===== config.mk =====
export PLATFORM = ihp-sg13g2
export DESIGN_NAME = mem_access_unit
export DESIGN_NICKNAME = d
export VERILOG_FILES = /design/src/rtl/mem_access_unit_pkg.sv /design/src/rtl/mem_access_unit_lsu_align.sv /design/src/rtl/mem_access_unit.sv
export SDC_FILE = /design/constraint.sdc
export NUM_CORES = 1
export LEC_CHECK = 0
export CAP_MARGIN = 20
export CORE_ASPECT_RATIO = 1.25
export CORE_UTILIZATION = 62
export CTS_CLUSTER_SIZE = 4
export DETAILED_ROUTE_END_ITERATION = 10
export DONT_BUFFER_PORTS = 1
export GPL_ROUTABILITY_DRIVEN = 0
export GPL_TIMING_DRIVEN = 1
export PLACE_DENSITY = 0.91
export SLEW_MARGIN = 20
export SYNTH_ARGS = -nofsm -noshare
export SYNTH_HDL_FRONTEND = slang
export SYNTH_SLANG_ARGS = --single-unit

===== constraint.sdc =====
create_clock -name clk -period 1.19 [get_ports clk]
set_input_delay 0.0595 -clock clk [delete_from_list [all_inputs] [get_ports clk]]
set_output_delay 0.0595 -clock clk [all_outputs]
set_load 0.005 [all_outputs]

===== src/rtl/mem_access_unit_pkg.sv =====
`default_nettype none
// ============================================================================
// Module      : mem_access_unit_pkg
// Description : Shared constants for the load/store/fetch bus interface.
//               Holds the funct3 size codes, the fault-cause codes and the
//               access FSM state encodings, plus a funct3 legality helper.
// Revision    : 1.0  initial release
// ============================================================================
package mem_access_unit_pkg;

    // funct3 access-size codes (fetch reuses F3_W)
    localparam logic [2:0] F3_B  = 3'b000;
    localparam logic [2:0] F3_H  = 3'b001;
    localparam logic [2:0] F3_W  = 3'b010;
    localparam logic [2:0] F3_BU = 3'b100;
    localparam logic [2:0] F3_HU = 3'b101;

    // fault_cause codes
    localparam logic [1:0] CAUSE_NONE     = 2'b00;
    localparam logic [1:0] CAUSE_MISALIGN = 2'b01;
    localparam logic [1:0] CAUSE_ILLEGAL  = 2'b10;
    localparam logic [1:0] CAUSE_TIMEOUT  = 2'b11;

    // access FSM states
    localparam logic [1:0] ST_IDLE   = 2'b00;
    localparam logic [1:0] ST_ACCESS = 2'b01;
    localparam logic [1:0] ST_DONE   = 2'b10;
    localparam logic [1:0] ST_ERR    = 2'b11;

    // Stores only have B/H/W; loads additionally have the unsigned forms.
    function automatic logic f3_legal(input logic we, input logic [2:0] f3);
        logic w_ok;
        w_ok = (f3 == F3_B) || (f3 == F3_H) || (f3 == F3_W);
        if (!we) begin
            w_ok = w_ok || (f3 == F3_BU) || (f3 == F3_HU);
        end
        return w_ok;
    endfunction

endpackage
`default_nettype wire


===== src/rtl/mem_access_unit_lsu_align.sv =====
`default_nettype none
// ============================================================================
// Module      : lsu_align
// Description : Purely combinational byte-lane logic for the memory access
//               unit. Request side: store strobe/data steering and legality
//               / misalignment flags. Response side: byte/half extraction and
//               sign/zero extension of the returned word.
// Ports       : i_we, i_addr_lo, i_funct3, i_wdata  - incoming request
//               o_wstrb, o_wdata                    - steered store lanes
//               o_illegal, o_misaligned             - request checks
//               i_ld_addr_lo, i_ld_funct3, i_rdata  - latched load + bus word
//               o_ld_data                           - extended load result
// Revision    : 1.0  initial release
// ============================================================================
module lsu_align
    import mem_access_unit_pkg::*;
(
    input  logic        i_we,
    input  logic [1:0]  i_addr_lo,
    input  logic [2:0]  i_funct3,
    input  logic [31:0] i_wdata,
    output logic [3:0]  o_wstrb,
    output logic [31:0] o_wdata,
    output logic        o_illegal,
    output logic        o_misaligned,
    input  logic [1:0]  i_ld_addr_lo,
    input  logic [2:0]  i_ld_funct3,
    input  logic [31:0] i_rdata,
    output logic [31:0] o_ld_data
);

    logic [7:0]  w_byte;
    logic [15:0] w_half;

    // Request checks. funct3[1:0] gives the size for both signed and
    // unsigned forms, so misalignment only needs the low two bits.
    always_comb begin
        o_illegal    = !f3_legal(i_we, i_funct3);
        o_misaligned = 1'b0;
        if (i_funct3[1:0] == 2'b01) begin
            o_misaligned = i_addr_lo[0];
        end else if (i_funct3[1:0] == 2'b10) begin
            o_misaligned = (i_addr_lo != 2'b00);
        end
    end

    // Store steering: replicate the datum across the word so every lane
    // holds it, then let the strobes pick the live lane(s).
    always_comb begin
        o_wstrb = 4'b0000;
        o_wdata = i_wdata;
        case (i_funct3[1:0])
            2'b00: begin
                o_wstrb = 4'b0001 << i_addr_lo;
                o_wdata = {4{i_wdata[7:0]}};
            end
            2'b01: begin
                o_wstrb = i_addr_lo[1] ? 4'b1100 : 4'b0011;
                o_wdata = {2{i_wdata[15:0]}};
            end
            default: begin
                o_wstrb = 4'b1111;
                o_wdata = i_wdata;
            end
        endcase
        if (!i_we) begin
            o_wstrb = 4'b0000;
        end
    end

    // Load extraction from the latched offset.
    always_comb begin
        case (i_ld_addr_lo)
            2'b00:   w_byte = i_rdata[7:0];
            2'b01:   w_byte = i_rdata[15:8];
            2'b10:   w_byte = i_rdata[23:16];
            default: w_byte = i_rdata[31:24];
        endcase
        w_half = i_ld_addr_lo[1] ? i_rdata[31:16] : i_rdata[15:0];
        case (i_ld_funct3)
            F3_B:    o_ld_data = {{24{w_byte[7]}}, w_byte};
            F3_BU:   o_ld_data = {24'd0, w_byte};
            F3_H:    o_ld_data = {{16{w_half[15]}}, w_half};
            F3_HU:   o_ld_data = {16'd0, w_half};
            default: o_ld_data = i_rdata;
        endcase
    end

endmodule
`default_nettype wire


===== src/rtl/mem_access_unit.sv =====
`default_nettype none
// ============================================================================
// Module      : mem_access_unit
// Description : Load/store/fetch bus interface for the multicycle RV32I core.
//               Accepts a held request from the control FSM, checks it,
//               issues one word-aligned bus access with a ready/valid
//               wait-state handshake, formats load data and stalls the FSM
//               until the access completes or faults.
// Ports       : clk, rst (async, active low)
//               req_*        - request from control FSM
//               stall        - hold FSM state
//               rdata        - formatted load/fetch data (held)
//               fault        - one-cycle fault pulse, fault_cause held
//               mem_*        - external memory port
// Revision    : 1.0  initial release
// ============================================================================
module mem_access_unit
    import mem_access_unit_pkg::*;
#(
    parameter int ADDR_W  = 32,
    parameter int TIMEOUT = 16
) (
    input  logic              clk,
    input  logic              rst,
    input  logic              req_valid,
    input  logic              req_we,
    input  logic [ADDR_W-1:0] req_addr,
    input  logic [2:0]        req_funct3,
    input  logic [31:0]       req_wdata,
    output logic              stall,
    output logic [31:0]       rdata,
    output logic              fault,
    output logic [1:0]        fault_cause,
    output logic              mem_valid,
    output logic              mem_we,
    output logic [ADDR_W-1:0] mem_addr,
    output logic [31:0]       mem_wdata,
    output logic [3:0]        mem_wstrb,
    input  logic              mem_ready,
    input  logic [31:0]       mem_rdata
);

    localparam int               CNT_W    = $clog2(TIMEOUT);
    localparam logic [CNT_W-1:0] CNT_LAST = CNT_W'(TIMEOUT - 1);

    logic [1:0]        r_state;
    logic [ADDR_W-1:0] r_addr;
    logic              r_we;
    logic [2:0]        r_funct3;
    logic [31:0]       r_wdata;
    logic [3:0]        r_wstrb;
    logic [CNT_W-1:0]  r_cnt;
    logic [31:0]       r_rdata;
    logic [1:0]        r_cause;

    logic [3:0]        w_wstrb;
    logic [31:0]       w_wdata;
    logic              w_illegal;
    logic              w_misaligned;
    logic [31:0]       w_ld_data;
    logic              w_access;

    lsu_align u_align (
        .i_we         (req_we),
        .i_addr_lo    (req_addr[1:0]),
        .i_funct3     (req_funct3),
        .i_wdata      (req_wdata),
        .o_wstrb      (w_wstrb),
        .o_wdata      (w_wdata),
        .o_illegal    (w_illegal),
        .o_misaligned (w_misaligned),
        .i_ld_addr_lo (r_addr[1:0]),
        .i_ld_funct3  (r_funct3),
        .i_rdata      (mem_rdata),
        .o_ld_data    (w_ld_data)
    );

    always_ff @(posedge clk or negedge rst) begin
        if (!rst) begin
            r_state  <= ST_IDLE;
            r_addr   <= '0;
            r_we     <= 1'b0;
            r_funct3 <= 3'b000;
            r_wdata  <= 32'd0;
            r_wstrb  <= 4'b0000;
            r_cnt    <= '0;
            r_rdata  <= 32'd0;
            r_cause  <= CAUSE_NONE;
        end else begin
            case (r_state)
                ST_IDLE: begin
                    if (req_valid) begin
                        // Illegal size takes priority: misalignment is only
                        // meaningful for a known access size.
                        if (w_illegal) begin
                            r_cause <= CAUSE_ILLEGAL;
                            r_state <= ST_ERR;
                        end else if (w_misaligned) begin
                            r_cause <= CAUSE_MISALIGN;
                            r_state <= ST_ERR;
                        end else begin
                            r_addr   <= req_addr;
                            r_we     <= req_we;
                            r_funct3 <= req_funct3;
                            r_wdata  <= w_wdata;
                            r_wstrb  <= w_wstrb;
                            r_cnt    <= '0;
                            r_state  <= ST_ACCESS;
                        end
                    end
                end
                ST_ACCESS: begin
                    if (mem_ready) begin
                        if (!r_we) begin
                            r_rdata <= w_ld_data;
                        end
                        r_state <= ST_DONE;
                    end else if (r_cnt == CNT_LAST) begin
                        r_cause <= CAUSE_TIMEOUT;
                        r_state <= ST_ERR;
                    end else begin
                        r_cnt <= r_cnt + 1'b1;
                    end
                end
                ST_DONE: r_state <= ST_IDLE;
                ST_ERR:  r_state <= ST_IDLE;
                default: r_state <= ST_IDLE;
            endcase
        end
    end

    assign w_access    = (r_state == ST_ACCESS);

    // rst gates the IDLE term so stall reads 0 while reset is asserted even
    // if the FSM is still presenting a request.
    assign stall       = rst && (((r_state == ST_IDLE) && req_valid) || w_access);
    assign fault       = (r_state == ST_ERR);
    assign fault_cause = r_cause;
    assign rdata       = r_rdata;
    assign mem_valid   = w_access;
    assign mem_we      = r_we && w_access;
    assign mem_addr    = {r_addr[ADDR_W-1:2], 2'b00};
    assign mem_wdata   = r_wdata;
    assign mem_wstrb   = w_access ? r_wstrb : 4'b0000;

endmodule
`default_nettype wire


### Word level (Yosys, flattened, before mapping)

Index checks and enable logic that the tools add are counted.
Widths: inputs -> output; s select.

* register bits: 112
* output and inout bits: 106
* latch bits: 0
* input port bits: 104
* memory bits (writable): 0
* memory bits (read-only): 0
* memories: 0

* $add $sub $neg: 1
* eq/ne operators: 23
* shifts and indexed selects: 1
* order comparisons: 0
* reductions and logical operators: 21
* div/mod/pow operators: 0
* multiply operators: 0
* bitwise gates (word level): 2
* muxes and demuxes: 28

Operators with widths (count)
* $pmux 32 s4: 1
* $pmux 32 s2: 1
* $mux 4: 8
* $pmux 8 s3: 1
* $mux 2: 9
* $mux 16: 1
* $pmux 4 s2: 2
* $eq 3x3->1 const B: 4
* $eq 2x2->1 const B: 4
* $ne 2x2->1 const B: 4
* $eq 2x1->1 const B: 3
* $eq 3x1->1 const B: 2
* $logic_not 2->1: 3
* $logic_not 3->1: 2
* $ne 3x2->1 const B: 2
* $pmux 2 s3: 1
* $reduce_and 6->1: 1
* $logic_or 1x1->1: 5
* $reduce_and 5->1: 1
* $add 4x1->4 const B: 1
* $eq 4x4->1 const B: 1
* $ne 2x1->1 const B: 2
* $pmux 2 s2: 1
* $reduce_and 4->1: 1
* 9 further kinds: 15

### Longest topological paths before layout

Gate-level depths: netlist of the first run.

* depth in word-level cells: 9
* depth in mapped cells: 8
* mapped depth without buffers: 5

### Hierarchy

A second synthesis of the first run with hierarchy kept.

* cell total of the unflattened synthesis: 515
* area, all modules: 10406.5 sq um

By module, submodules not included
* mem_access_unit: instances 1, area each 8266.3 sq um, sequential area each 5486.7 sq um, cells an instance 313
* lsu_align: instances 1, area each 2140.1 sq um, sequential area each 0.0 sq um, cells an instance 202

### Worst setup path after synthesis of the first run

Ideal clock, no wire load.

* path kind: register to register
* from: reg r_state[0]
* to: reg r_funct3[1]
* buffers on the path: 3
* data arrival time: 0.932 ns
* path slack: 0.136 ns
* clock period less this slack: 1.054 ns
* data required time: 1.068 ns
* stages on the path, launching flop included: 8
* cell sequence: dfrbpq_1 buf_1 nor2_1 o21ai_1 nor2_2 buf_16 buf_16 mux2_1

* longest elaborated chain between the ends: 2

Ends and longest elaborated chain
* from (decl): RTL line mem_access_unit.sv:46 `logic [1:0] r_state;`
* from (signal assigned): RTL line mem_access_unit.sv:80 `r_state <= ST_IDLE;`
* from (signal assigned): RTL line mem_access_unit.sv:97 `r_state <= ST_ERR;`
* from (signal assigned): RTL line mem_access_unit.sv:100 `r_state <= ST_ERR;`
* $logic_not 2->1: RTL line mem_access_unit.sv:90 `case (r_state)`
* $reduce_and 4->1 (no source line)
* to (signal assigned): RTL line mem_access_unit.sv:104 `r_funct3 <= req_funct3;`
* to (decl): RTL line mem_access_unit.sv:49 `logic [2:0] r_funct3;`

No other way between the ends.
A chain may end at the register's enable or synchronous reset.

### Worst setup path in the final report of the first run

* from: reg r_addr[1]
* to: reg r_rdata[10], in the netlist rdata[10]

* longest elaborated chain between the ends: 3
* elaborated cells between the ends (all ways): 6

Ends and longest elaborated chain
* from (decl): RTL line mem_access_unit.sv:47 `logic [ADDR_W-1:0] r_addr;`
* from (signal assigned): RTL line mem_access_unit.sv:102 `r_addr <= req_addr;`
* $eq 2x2->1 (tied with other cells): RTL line mem_access_unit_lsu_align.sv:73 `case (i_ld_addr_lo)`
* $pmux 8 s3: RTL line mem_access_unit_lsu_align.sv:73
* $pmux 32 s4 *: RTL line mem_access_unit_lsu_align.sv:80 `case (i_ld_funct3)`
* to (signal assigned): RTL line mem_access_unit.sv:115 `r_rdata <= w_ld_data;`
* to (decl): RTL line mem_access_unit.sv:53 `logic [31:0] r_rdata;`

Every way passes the cells marked *; elsewhere a longest branch is shown, timed or not.

==> results.yml, run 1 <==
cells_and_area:
  areaGrowthSynthToFinish_pct: 19.6
  antenna-diode-count: 0
  nets: 736
  drive_gt1_share_pct: 8.10
  final_cell_count_no_fill: 630
global_routing:
  pin_count_of_the_biggest_net_entering_global_routing: 114
  grt_pass1_vias: 4428
  antenna_found_initial: 0
  grt_pass1_wl_mm: 35.6
  grt-ovfl-total: 0
  groute.usage.overall_pct: 11.9
yosys:
  syn-instance-count: 532
  synth_seq_cells: 112
  ys_warn_count: 1
  avgSynthCellArea_um2: 19.6
  post-synth-top-area-cell: "dfrbpq_1"
  synth-main-ff-cell: "dfrbpq_1"
  post_synth_most_frequent_cells: "dfrbpq_1 (112), mux2_1 (90), buf_1 (55), o21ai_1 (39), nand2_1 (35)"
  yosys.cell_count.top_type: "dfrbpq_1"
  synth.area.top_cells: "dfrbpq_1 (53%), mux2_1 (16%), buf_16 (3.9%)"
  synth_area_um2: 10400
  yosysUniqueCellTypes: 34
  synthDominantCellAreaShare_pct: 52.7
  synth_sequential_area_ratio_pct: 52.7
sta:
  setup_violations: 0
  setup_skew_ns: 0.0106
  fin_tns_setup_ns: 0
  worst_tran_pin_value_ns: 0.283
  rsz0062_at_grt: "false"
  hold-worst-slack_ns: -0.125
  layout_worst_path_cycle_share_pct: 93.4
  drv_fanout: 1
  max_slew_margin_pct: 88.7
  finalMaxSlewViolations: 0
  fmax_mhz: 899
  hold_viol_final: 115
  final_period_minus_worst_setup_slack_ns: 1.11
placed_design:
  count_of_input_and_output_buffers: 0
  dp.cells: 508
  dp_hpwl_mm: 16.3
pwr:
  combinationalPowerShare_pct: 20.9
  power.net_switching_mw: 3.48
  pwr-share-seq_pct: 58.6
  powerDensity_nw_per_um2: 1190
  p_leak_nw: 360
  switching_share_pct: 23.5
  ir_drop_uv: 13700
  internal-power_mw: 11.3
  pwr-share-clk_pct: 20.5
floorplan:
  initial_core_util_pct: 64.6
  die_outline_area_um2: 27100
  rows: 37
  die_x_um: 151
  fp.dieH_um: 180
  fp.coreArea_um2: 16100
  io_pins: 210
  floorplan.tapcells: 0
critical_path:
  crit_chain: "buf_2 > buf_1 > nand2b_1 > o21ai_1 > a221oi_1 > o21ai_1"
  timing.critical_path.to_type: "register"
  critical_path_peak_fanout: 8
  crit_required_ns: 1.36
  critPathArrivalTime_ns: 1.28
  worst_path_largest_cell_delay_ns: 0.23
  cp_slowest_cell: "dfrbpq_1"
  worst-setup-path-type: "register to register"
  worst_setup_path_start_kind: "register"
  reg2reg_setup_slack_ns: 0.08
  critPathMostFrequentCell: "o21ai_1"
status:
  result_of_the_run: "complete, but fails checks"
  violations: "hold timing, fanout limit"
clocking:
  cts-buffers-inserted: 17
  max-clock-path-buffers: 2
  clk_pin_slew_worst_paths_ns: 0.03
  cts_sinks: 112
  clock_tree.root_cell: "buf_8"
  cts_max_level: 4
  tritoncts: "done"
  clock_latency_ns: 0.30
detailed_routing:
  routed_wire_length_per_instance_um: 39.3
  metal4WireLength_mm: 1.54
  num_vias: 4565
  route.final.wire_length_mm: 24.7
  drtAntennaViolNets: 0
  routed-wl-metal3_mm: 9.79
  post-route-drc-count: 0
  drtIter0Drc: 461
  wl_metal2_mm: 13.4
  firstDrtPassIters: 5
  detail_routed_via_count_per_cell: 7.25
flow_run:
  timing.max_cap.violations: 0
min_path:
  worst_hold_path_type: "input port to asynchronous set/reset pin"
-- cell type report --
| cell class | instances | area (µm²) |
|---|---|---|
| inverters | 31 | 174 |
| fillers | 540 | 3660 |
| flip-flops and latches | 112 | 5490 |
| repair buffers | 151 | 2170 |
| tie cells | 2 | 14.5 |
| multi-input cells | 317 | 3850 |
| clock buffers | 17 | 749 |
-- critical path, delay by kind of cell, from the launching register on --
| kind | cells | cell delay [ns] |
|---|---|---|
| AO/OA/AOI/OAI | 3 | 0.35 |
| buffers and inverters | 2 | 0.30 |
| flip-flops | 1 | 0.23 |
| AND/OR/NAND/NOR | 1 | 0.11 |
-- flip-flops by register name, indices dropped and copies added, names as in the netlist --
signal and cells:
fault_cause 2, mem_wdata 32, r_addr 32, r_cnt 4, r_funct3 3, r_state 2, r_we 1, r_wstrb 4
rdata 32
-- per-layer routing --
layer | GRT usage, % | part of all wire, % | vias up
Metal5 | 0 | 0.13 | -
Metal4 | 0.268 | 6.2 | 4
Metal3 | 16.6 | 40 | 269
Metal2 | 32.6 | 54 | 2203
Metal1 | - | - | 2089
-- cells in the final DEF, fill, tap and decap left out, types with 3 or more instances in the layout --
cell type,instances
a21o_1,10
a21oi_1,23
a221oi_1,9
a22oi_1,21
and2_1,13
buf_1,29
buf_16,16
buf_2,9
buf_4,4
buf_8,7
dfrbpq_1,110
dlygate4sd3_1,103
inv_1,30
mux2_1,90
mux2_2,3
nand2_1,35
nand2b_1,12
nand3_1,10
nand3b_1,6
nand4_1,3
nor2_1,15
nor2b_1,14
nor4_1,3
o21ai_1,39
-- power by group through the flow --
stage / combinational (mW) / sequential [mW] / clock [mW]
2_1_floorplan: 2.59 / 8.09 / 0
3_3_place_gp: 2.55 / 8.64 / 0
3_5_place_dp: 2.72 / 8.67 / 0
4_1_cts: 2.93 / 8.65 / 3.05
5_1_grt: 3.36 / 8.83 / 3.18
6_report: 3.10 / 8.66 / 3.03
-- kinds of logic (layout without fill, tap and decap cells) --
group | after synthesis | count (layout) | synth area share [%]
and+or+nand+nor | 120 | 120 | 10.3
DFF | 112 | 112 | 52.7
AOI/OAI and AO/OA | 104 | 104 | 10.3
buffers and inverters | 102 | 199 | 10.3
muxes | 93 | 93 | 16.3
other | 1 | 2 | 0.0697
-- final timing paths --
kind	from	endpoint	cells after the start
max in group asynchronous	rst	r_addr[22]$_DFFE_PN0P_	0
hold / removal	rst	r_addr[31]$_DFFE_PN0P_	0
hold reg to reg	r_cnt[3]$_DFFE_PN0P_	r_cnt[3]$_DFFE_PN0P_	2
min in group clk	req_funct3[1]	mem_wdata[28]$_DFFE_PN0P_	2
setup reg to reg	r_addr[1]$_DFFE_PN0P_	rdata[10]$_DFFE_PN0P_	6
setup / recovery	r_addr[1]$_DFFE_PN0P_	rdata[10]$_DFFE_PN0P_	6
-- metrics by stage --
| step | utilization [%] | cell area, µm² | worst slack (ns) | power, mW |
|---|---|---|---|---|
| after CTS | 76.4 | 12300 | 0.00486 | 14.6 |
| final | 77.3 | 12500 | 0.0781 | 14.8 |
| after detailed placement | 61.9 | 9970 | 0.00826 | 11.4 |
| after global placement | 61.9 | 9970 | 0.0699 | 11.2 |
| after global routing | 77.3 | 12500 | 0.000424 | 15.4 |
| after floorplan | - | 10400 | 0.136 | 10.7 |
-- timing repair --
| action | in CTS | in global routing |
|---|---|---|
| hold endpoints to repair | 215 | 105 |
| pin swaps | 1 | 0 |
| resized for setup | 1 | 8 |
| endpoints found under the setup margin | 20 | 38 |
| hold buffers | 96 | 7 |
| setup buffers | 1 | 1 |
No activity file was read; power rests on OpenSTA's default activity.
==> run 2, diff against run 1 <==
--- a/config.mk
+++ b/config.mk
@@ -17,4 +17,5 @@
 export SLEW_MARGIN = 20
 export SYNTH_ARGS = -nofsm -noshare
 export SYNTH_HDL_FRONTEND = slang
+export SYNTH_HIERARCHICAL = 1
 export SYNTH_SLANG_ARGS = --single-unit
==> results.yml, run 2 <==
yosys:
  synth_area_um2: 10400
  syn-instance-count: 515
  synth-main-ff-cell: "dfrbpq_1"
  post_synth_most_frequent_cells: "mux2_1 (130), dfrbpq_1 (112), buf_1 (47), o21ai_1 (41), a22oi_1 (25)"
  avgSynthCellArea_um2: 20.2
  synth.area.top_cells: "dfrbpq_1 (53%), mux2_1 (23%), o21ai_1 (3.6%)"
  synth_seq_cells: 112
  ys_warn_count: 4
  yosysUniqueCellTypes: 31
  post-synth-top-area-cell: "dfrbpq_1"
  synth_sequential_area_ratio_pct: 52.7
  synthDominantCellAreaShare_pct: 52.7
  yosys.cell_count.top_type: "mux2_1"
sta:
  hold-worst-slack_ns: -0.119
  fin_tns_setup_ns: 0
  fmax_mhz: 878
  layout_worst_path_cycle_share_pct: 95.7
  finalMaxSlewViolations: 0
  max_slew_margin_pct: 77.3
  setup_violations: 0
  drv_fanout: 3
  hold_viol_final: 68
  rsz0062_at_grt: "false"
  setup_skew_ns: 0.00322
  worst_tran_pin_value_ns: 0.570
  final_period_minus_worst_setup_slack_ns: 1.14
floorplan:
  die_outline_area_um2: 27100
  io_pins: 210
  rows: 37
  die_x_um: 151
  fp.dieH_um: 180
  initial_core_util_pct: 64.6
  fp.coreArea_um2: 16100
  floorplan.tapcells: 0
pwr:
  p_leak_nw: 356
  combinationalPowerShare_pct: 23.4
  internal-power_mw: 11.7
  power.net_switching_mw: 3.60
  pwr-share-clk_pct: 19.7
  ir_drop_uv: 15300
  switching_share_pct: 23.6
  powerDensity_nw_per_um2: 1230
  pwr-share-seq_pct: 56.9
  finalPower_mw: 15.3
global_routing:
  grt_pass1_wl_mm: 34.6
  grt_pass1_vias: 4290
  pin_count_of_the_biggest_net_entering_global_routing: 114
  groute.usage.overall_pct: 11.7
  grt-ovfl-total: 0
  antenna_found_initial: 0
cells_and_area:
  highest_count_cells_in_the_layout_ignoring_fill_and_taps: "mux2_1 (130), dfrbpq_1 (109), dlygate4sd3_1 (88), o21ai_1 (41), buf_1 (33)"
  drive_gt1_share_pct: 8.20
  areaGrowthSynthToFinish_pct: 19.6
  antenna-diode-count: 0
  layout_commonest_cell: "mux2_1"
  final_cell_count_no_fill: 610
  filler_cell_count: 561
  nets: 716
min_path:
  worst_hold_path_type: "input port to asynchronous set/reset pin"
detailed_routing:
  drtAntennaViolNets: 0
  drtIter0Drc: 317
  routed_wire_length_per_instance_um: 40.8
  post-route-drc-count: 0
  num_vias: 4449
  detail_routed_via_count_per_cell: 7.29
  firstDrtPassIters: 5
  route.final.wire_length_mm: 24.9
critical_path:
  timing.critical_path.to_type: "register"
  setup.worst_path.start: "r_addr[0]$_DFFE_PN0P_"
  critical_path_peak_fanout: 6
  crit_required_ns: 1.36
  worst_setup_path_start_kind: "register"
  reg2reg_setup_slack_ns: 0.05
  worst_r2r_startpoint: "r_addr[0]$_DFFE_PN0P_"
  crit_path_end: "rdata[1]$_DFFE_PN0P_"
  critPathArrivalTime_ns: 1.31
  worst-setup-path-type: "register to register"
  worst_r2r_path_depth: 6
  r2r_end: "rdata[1]$_DFFE_PN0P_"
clocking:
  tritoncts: "done"
  max-clock-path-buffers: 2
  clock_tree.root_cell: "buf_8"
  clk_pin_slew_worst_paths_ns: 0.03
  cts-buffers-inserted: 17
  cts_max_level: 4
  cts_sinks: 112
  clock_latency_ns: 0.29
status:
  result_of_the_run: "complete, but fails checks"
  violations: "hold timing, fanout limit"
flow_run:
  timing.max_cap.violations: 0
placed_design:
  dp_hpwl_mm: 16.3
  count_of_input_and_output_buffers: 0
  dp.cells: 498
==> run 2: cells by family (layout without fill, tap and decap cells) <==
kind of cell / after synthesis / after routing / share of synthesized area (%)
and+or+nand+nor: 102 / 102 / 8.63
muxes: 130 / 130 / 22.7
buffers and inverters: 83 / 177 / 7.72
AOI/OAI and AO/OA: 87 / 87 / 8.19
DFF: 112 / 112 / 52.7
other: 1 / 2 / 0.0697
==> run 2: worst min path at each step <==
stage,endpoint,slack [ns],cells after the start
2_1_floorplan,fault_cause[0]$_DFFE_PN0P_,0.16,0
3_3_place_gp,r_addr[5]$_DFFE_PN0P_,0.19,1
3_5_place_dp,r_addr[2]$_DFFE_PN0P_,0.19,1
4_1_cts,r_addr[27]$_DFFE_PN0P_,-0.08,0
5_1_grt,r_addr[16]$_DFFE_PN0P_,-0.09,0
6_report,r_addr[16]$_DFFE_PN0P_,-0.12,0
==> run 2: worst max-delay path: stages (launching register included) <==
cell,delay (ns)
dfrbpq_2,0.22
buf_1,0.15
nor2b_1,0.18
buf_2,0.13
a22oi_1,0.08
o21ai_1,0.13
mux2_1,0.13
==> run 2: power by group through the flow <==
| stage | Combinational, mW | Clock (mW) | Sequential [mW] |
|---|---|---|---|
| after global placement | 3.00 | 0 | 8.68 |
| after CTS | 3.36 | 3.05 | 8.70 |
| after detailed placement | 3.17 | 0 | 8.71 |
| after floorplan | 2.96 | 0 | 8.17 |
| after global routing | 3.83 | 3.18 | 8.88 |
| final | 3.57 | 3.02 | 8.70 |
==> run 2: stage by stage <==
| step | worst slack [ns] | util, % | hold slack, ns | area, µm² |
|---|---|---|---|---|
| global route | 0.00134 | 77.2 | -0.0861 | 12400 |
| finish | 0.0511 | 77.2 | -0.119 | 12400 |
| floorplan | 0.0197 | - | 0.157 | 10400 |
| global placement | 0.0300 | 63.0 | 0.190 | 10100 |
| detailed placement | 0.00106 | 63.0 | 0.190 | 10100 |
| CTS | 0.00319 | 75.8 | -0.0848 | 12200 |
==> run 2: area by class of cell <==
type	count	area, µm²	share of cell area, %
Timing Repair Buffer	144	1990	16.0
Inverter	16	87.1	0.700
Sequential cell	112	5490	44.1
Clock buffer	17	749	6.02
Tie cell	2	14.5	0.117
Multi-Input combinational cell	319	4110	33.0
==> run 2: timing repair <==
item,4_1_cts,5_1_grt
setup buffers,0,3
gates resized for setup,2,10
endpoints found under the hold margin,180,47
hold buffers,81,8
setup endpoints to repair,6,32
==> run 2: routing by layer <==
metal	vias up	wire length [µm]	track usage, %
Metal1	2044	-	-
Metal2	2084	12900	30.7
Metal3	309	10000	16.9
Metal4	12	1970	0.940
Metal5	-	36	0
==> run 3, diff against run 2 <==
--- a/config.mk
+++ b/config.mk
@@ -5,6 +5,7 @@
 export SDC_FILE = /design/constraint.sdc
 export NUM_CORES = 1
 export LEC_CHECK = 0
+export ABC_AREA = 1
 export CAP_MARGIN = 20
 export CORE_ASPECT_RATIO = 1.25
 export CORE_UTILIZATION = 62
@@ -13,7 +14,7 @@
 export DONT_BUFFER_PORTS = 1
 export GPL_ROUTABILITY_DRIVEN = 0
 export GPL_TIMING_DRIVEN = 1
-export PLACE_DENSITY = 0.91
+export PLACE_DENSITY = 0.89
 export SLEW_MARGIN = 20
 export SYNTH_ARGS = -nofsm -noshare
 export SYNTH_HDL_FRONTEND = slang
==> results.yml, run 3 <==
critical_path:
  worst_r2r_path_depth: 10
  worst-setup-path-type: "input port to register"
  crit_required_ns: 1.38
  reg2reg_setup_slack_ns: 0.02
  worst_r2r_startpoint: "r_addr[1]$_DFFE_PN0P_"
  critical_path_peak_fanout: 10
  crit_path_end: "mem_wdata[28]$_DFFE_PN0P_"
  timing.critical_path.to_type: "register"
  crit_chain: "dlygate4sd3_1 > buf_1 > nand2_1 > nand3_1 > dlygate4sd3_1 > mux2_1"
  cp_slowest_cell: "dlygate4sd3_1"
  worst_path_largest_cell_delay_ns: 0.40
  r2r_end: "rdata[29]$_DFFE_PN0P_"
  setup.worst_path.start: "req_funct3[1]"
  worst_setup_path_start_kind: "input port"
  critPathArrivalTime_ns: 1.36
  critPathMostFrequentCell: "dlygate4sd3_1"
pwr:
  p_leak_nw: 374
  powerDensity_nw_per_um2: 1180
  ir_drop_uv: 20800
sta:
  max_slew_margin_pct: 90.2
  drv_fanout: 1
  setup_slack_ns: 0.0195
  finalMaxSlewViolations: 0
  layout_worst_path_cycle_share_pct: 98.4
  setup_skew_ns: 0.0212
  rsz0062_at_grt: "true"
  fmax_mhz: 854
  worst_tran_pin_value_ns: 0.246
  hold-worst-slack_ns: -0.131
  hold_viol_final: 112
  setup_violations: 0
  final_period_minus_worst_setup_slack_ns: 1.17
clocking:
  max-clock-path-buffers: 2
  cts_sinks: 112
  cts_max_level: 4
  clock_latency_ns: 0.31
  cts-buffers-inserted: 17
  clock_tree.root_cell: "buf_8"
  clk_pin_slew_worst_paths_ns: 0.03
  tritoncts: "done"
detailed_routing:
  firstDrtPassIters: 5
  drtAntennaViolNets: 0
  detail_routed_via_count_per_cell: 6.70
  route.final.wire_length_mm: 25.4
  routed_wire_length_per_instance_um: 35.6
  drtIter0Drc: 402
  post-route-drc-count: 0
  num_vias: 4780
floorplan:
  io_pins: 210
  die_x_um: 152
  floorplan.tapcells: 0
  die_outline_area_um2: 27600
  fp.coreArea_um2: 16800
  initial_core_util_pct: 63.5
  rows: 38
  fp.dieH_um: 181
placed_design:
  dp.cells: 594
  post-place-ws_ns: -0.0410
  count_of_input_and_output_buffers: 0
  dp_hpwl_mm: 17.1
min_path:
  worst_hold_path_type: "input port to asynchronous set/reset pin"
yosys:
  yosys.cell_count.top_type: "nand2_1"
  synth_sequential_area_ratio_pct: 51.6
  synth.area.top_cells: "dfrbpq_1 (52%), mux2_1 (19%), nand2_1 (7.7%)"
  avgSynthCellArea_um2: 17.8
  synth_area_um2: 10600
  yosysUniqueCellTypes: 23
  post-synth-top-area-cell: "dfrbpq_1"
  syn-instance-count: 597
  post_synth_most_frequent_cells: "nand2_1 (113), dfrbpq_1 (112), mux2_1 (111), buf_1 (49), inv_1 (46)"
  synth_seq_cells: 112
  synth-main-ff-cell: "dfrbpq_1"
  synthDominantCellAreaShare_pct: 51.6
  ys_warn_count: 4
global_routing:
  grt-ovfl-total: 0
  antenna_found_initial: 0
  grt_pass1_vias: 4609
  pin_count_of_the_biggest_net_entering_global_routing: 114
  grt_pass1_wl_mm: 37.2
  groute.usage.overall_pct: 12.2
cells_and_area:
  areaGrowthSynthToFinish_pct: 21.7
  ff_latch_area_um2: 5490
  drive_gt1_share_pct: 8.27
  highest_count_cells_in_the_layout_ignoring_fill_and_taps: "mux2_1 (111), dfrbpq_1 (110), nand2_1 (108), dlygate4sd3_1 (97), buf_1 (51)"
  final_cell_count_no_fill: 713
  antenna-diode-count: 0
  nets: 819
  filler_cell_count: 573
  multi_input_area_um2: 4180
  layout_commonest_cell: "mux2_1"
flow_run:
  timing.max_cap.violations: 0
status:
  violations: "hold timing, fanout limit"
  result_of_the_run: "complete, but fails checks"
==> run 3: worst max-delay path, delay by kind of cell <==
kind / cells / cell delay (ns)
simple gates: 2 / 0.17
buf+inv: 3 / 0.99
mux: 1 / 0.12
==> run 3: what timing repair did <==
item                                   in CTS  in global routing
endpoints found under the hold margin     208                102
hold buffers                               92                  5
setup buffers                               0                  4
setup endpoints to repair                  15                 37
resized for setup                           5                 11
pin swaps                                   0                  1
==> run 3: metal layers <==
metal / GRT usage [%] / routed length (µm) / up-vias
Metal1: - / - / 2259
Metal5: 0 / 1 / -
Metal2: 33.5 / 13900 / 2260
Metal4: 0.759 / 1470 / 2
Metal3: 16.7 / 10000 / 259
==> run 3: final cells by class <==
type                    count  area share, %
flip-flops and latches    112           42.4
multi-input cells         368           32.3
repair buffers            165           17.3
clock buffers              17           5.79
inverters                  49           2.14
tie cells                   2          0.112
==> run 3: logic make-up after synthesis <==
logic type,Yosys count,synth area share (%)
compound gates,55,4.84
simple gates,201,15.1
other cells,1,0.0682
xor+xnor,1,0.136
mux,111,18.9
flops,112,51.6
buf+inv,116,9.36
==> run 3: worst min-delay path by stage <==
| stage | slack (ns) | startpoint | to |
|---|---|---|---|
| floorplan | 0.16 | rst | fault_cause[0]$_DFFE_PN0P_ |
| global placement | 0.17 | req_we | r_we$_DFFE_PN0P_ |
| detailed placement | 0.17 | req_we | r_we$_DFFE_PN0P_ |
| CTS | -0.11 | rst | r_addr[4]$_DFFE_PN0P_ |
| global route | -0.12 | rst | r_addr[30]$_DFFE_PN0P_ |
| finish | -0.13 | rst | r_addr[30]$_DFFE_PN0P_ |
==> run 3: report_power, final <==
group / switching (mW) / internal [mW]
clock: 1.00 / 2.01
combinational: 1.74 / 2.02
sequential: 0.993 / 7.54
total: 3.73 / 11.6
==> run 3: through the flow <==
stage               hold slack (ns)  total power, mW  setup TNS (ns)  util [%]  instance area, µm²
CTS                          -0.112             15.1               0      76.3               12800
finish                       -0.131             15.3               0      77.3               12900
detailed placement            0.168             11.9          -0.614      62.9               10500
global route                 -0.123             16.0          -0.108      77.3               12900
global placement              0.166             11.7               0      62.9               10500
floorplan                     0.157             10.9               0         -               10600
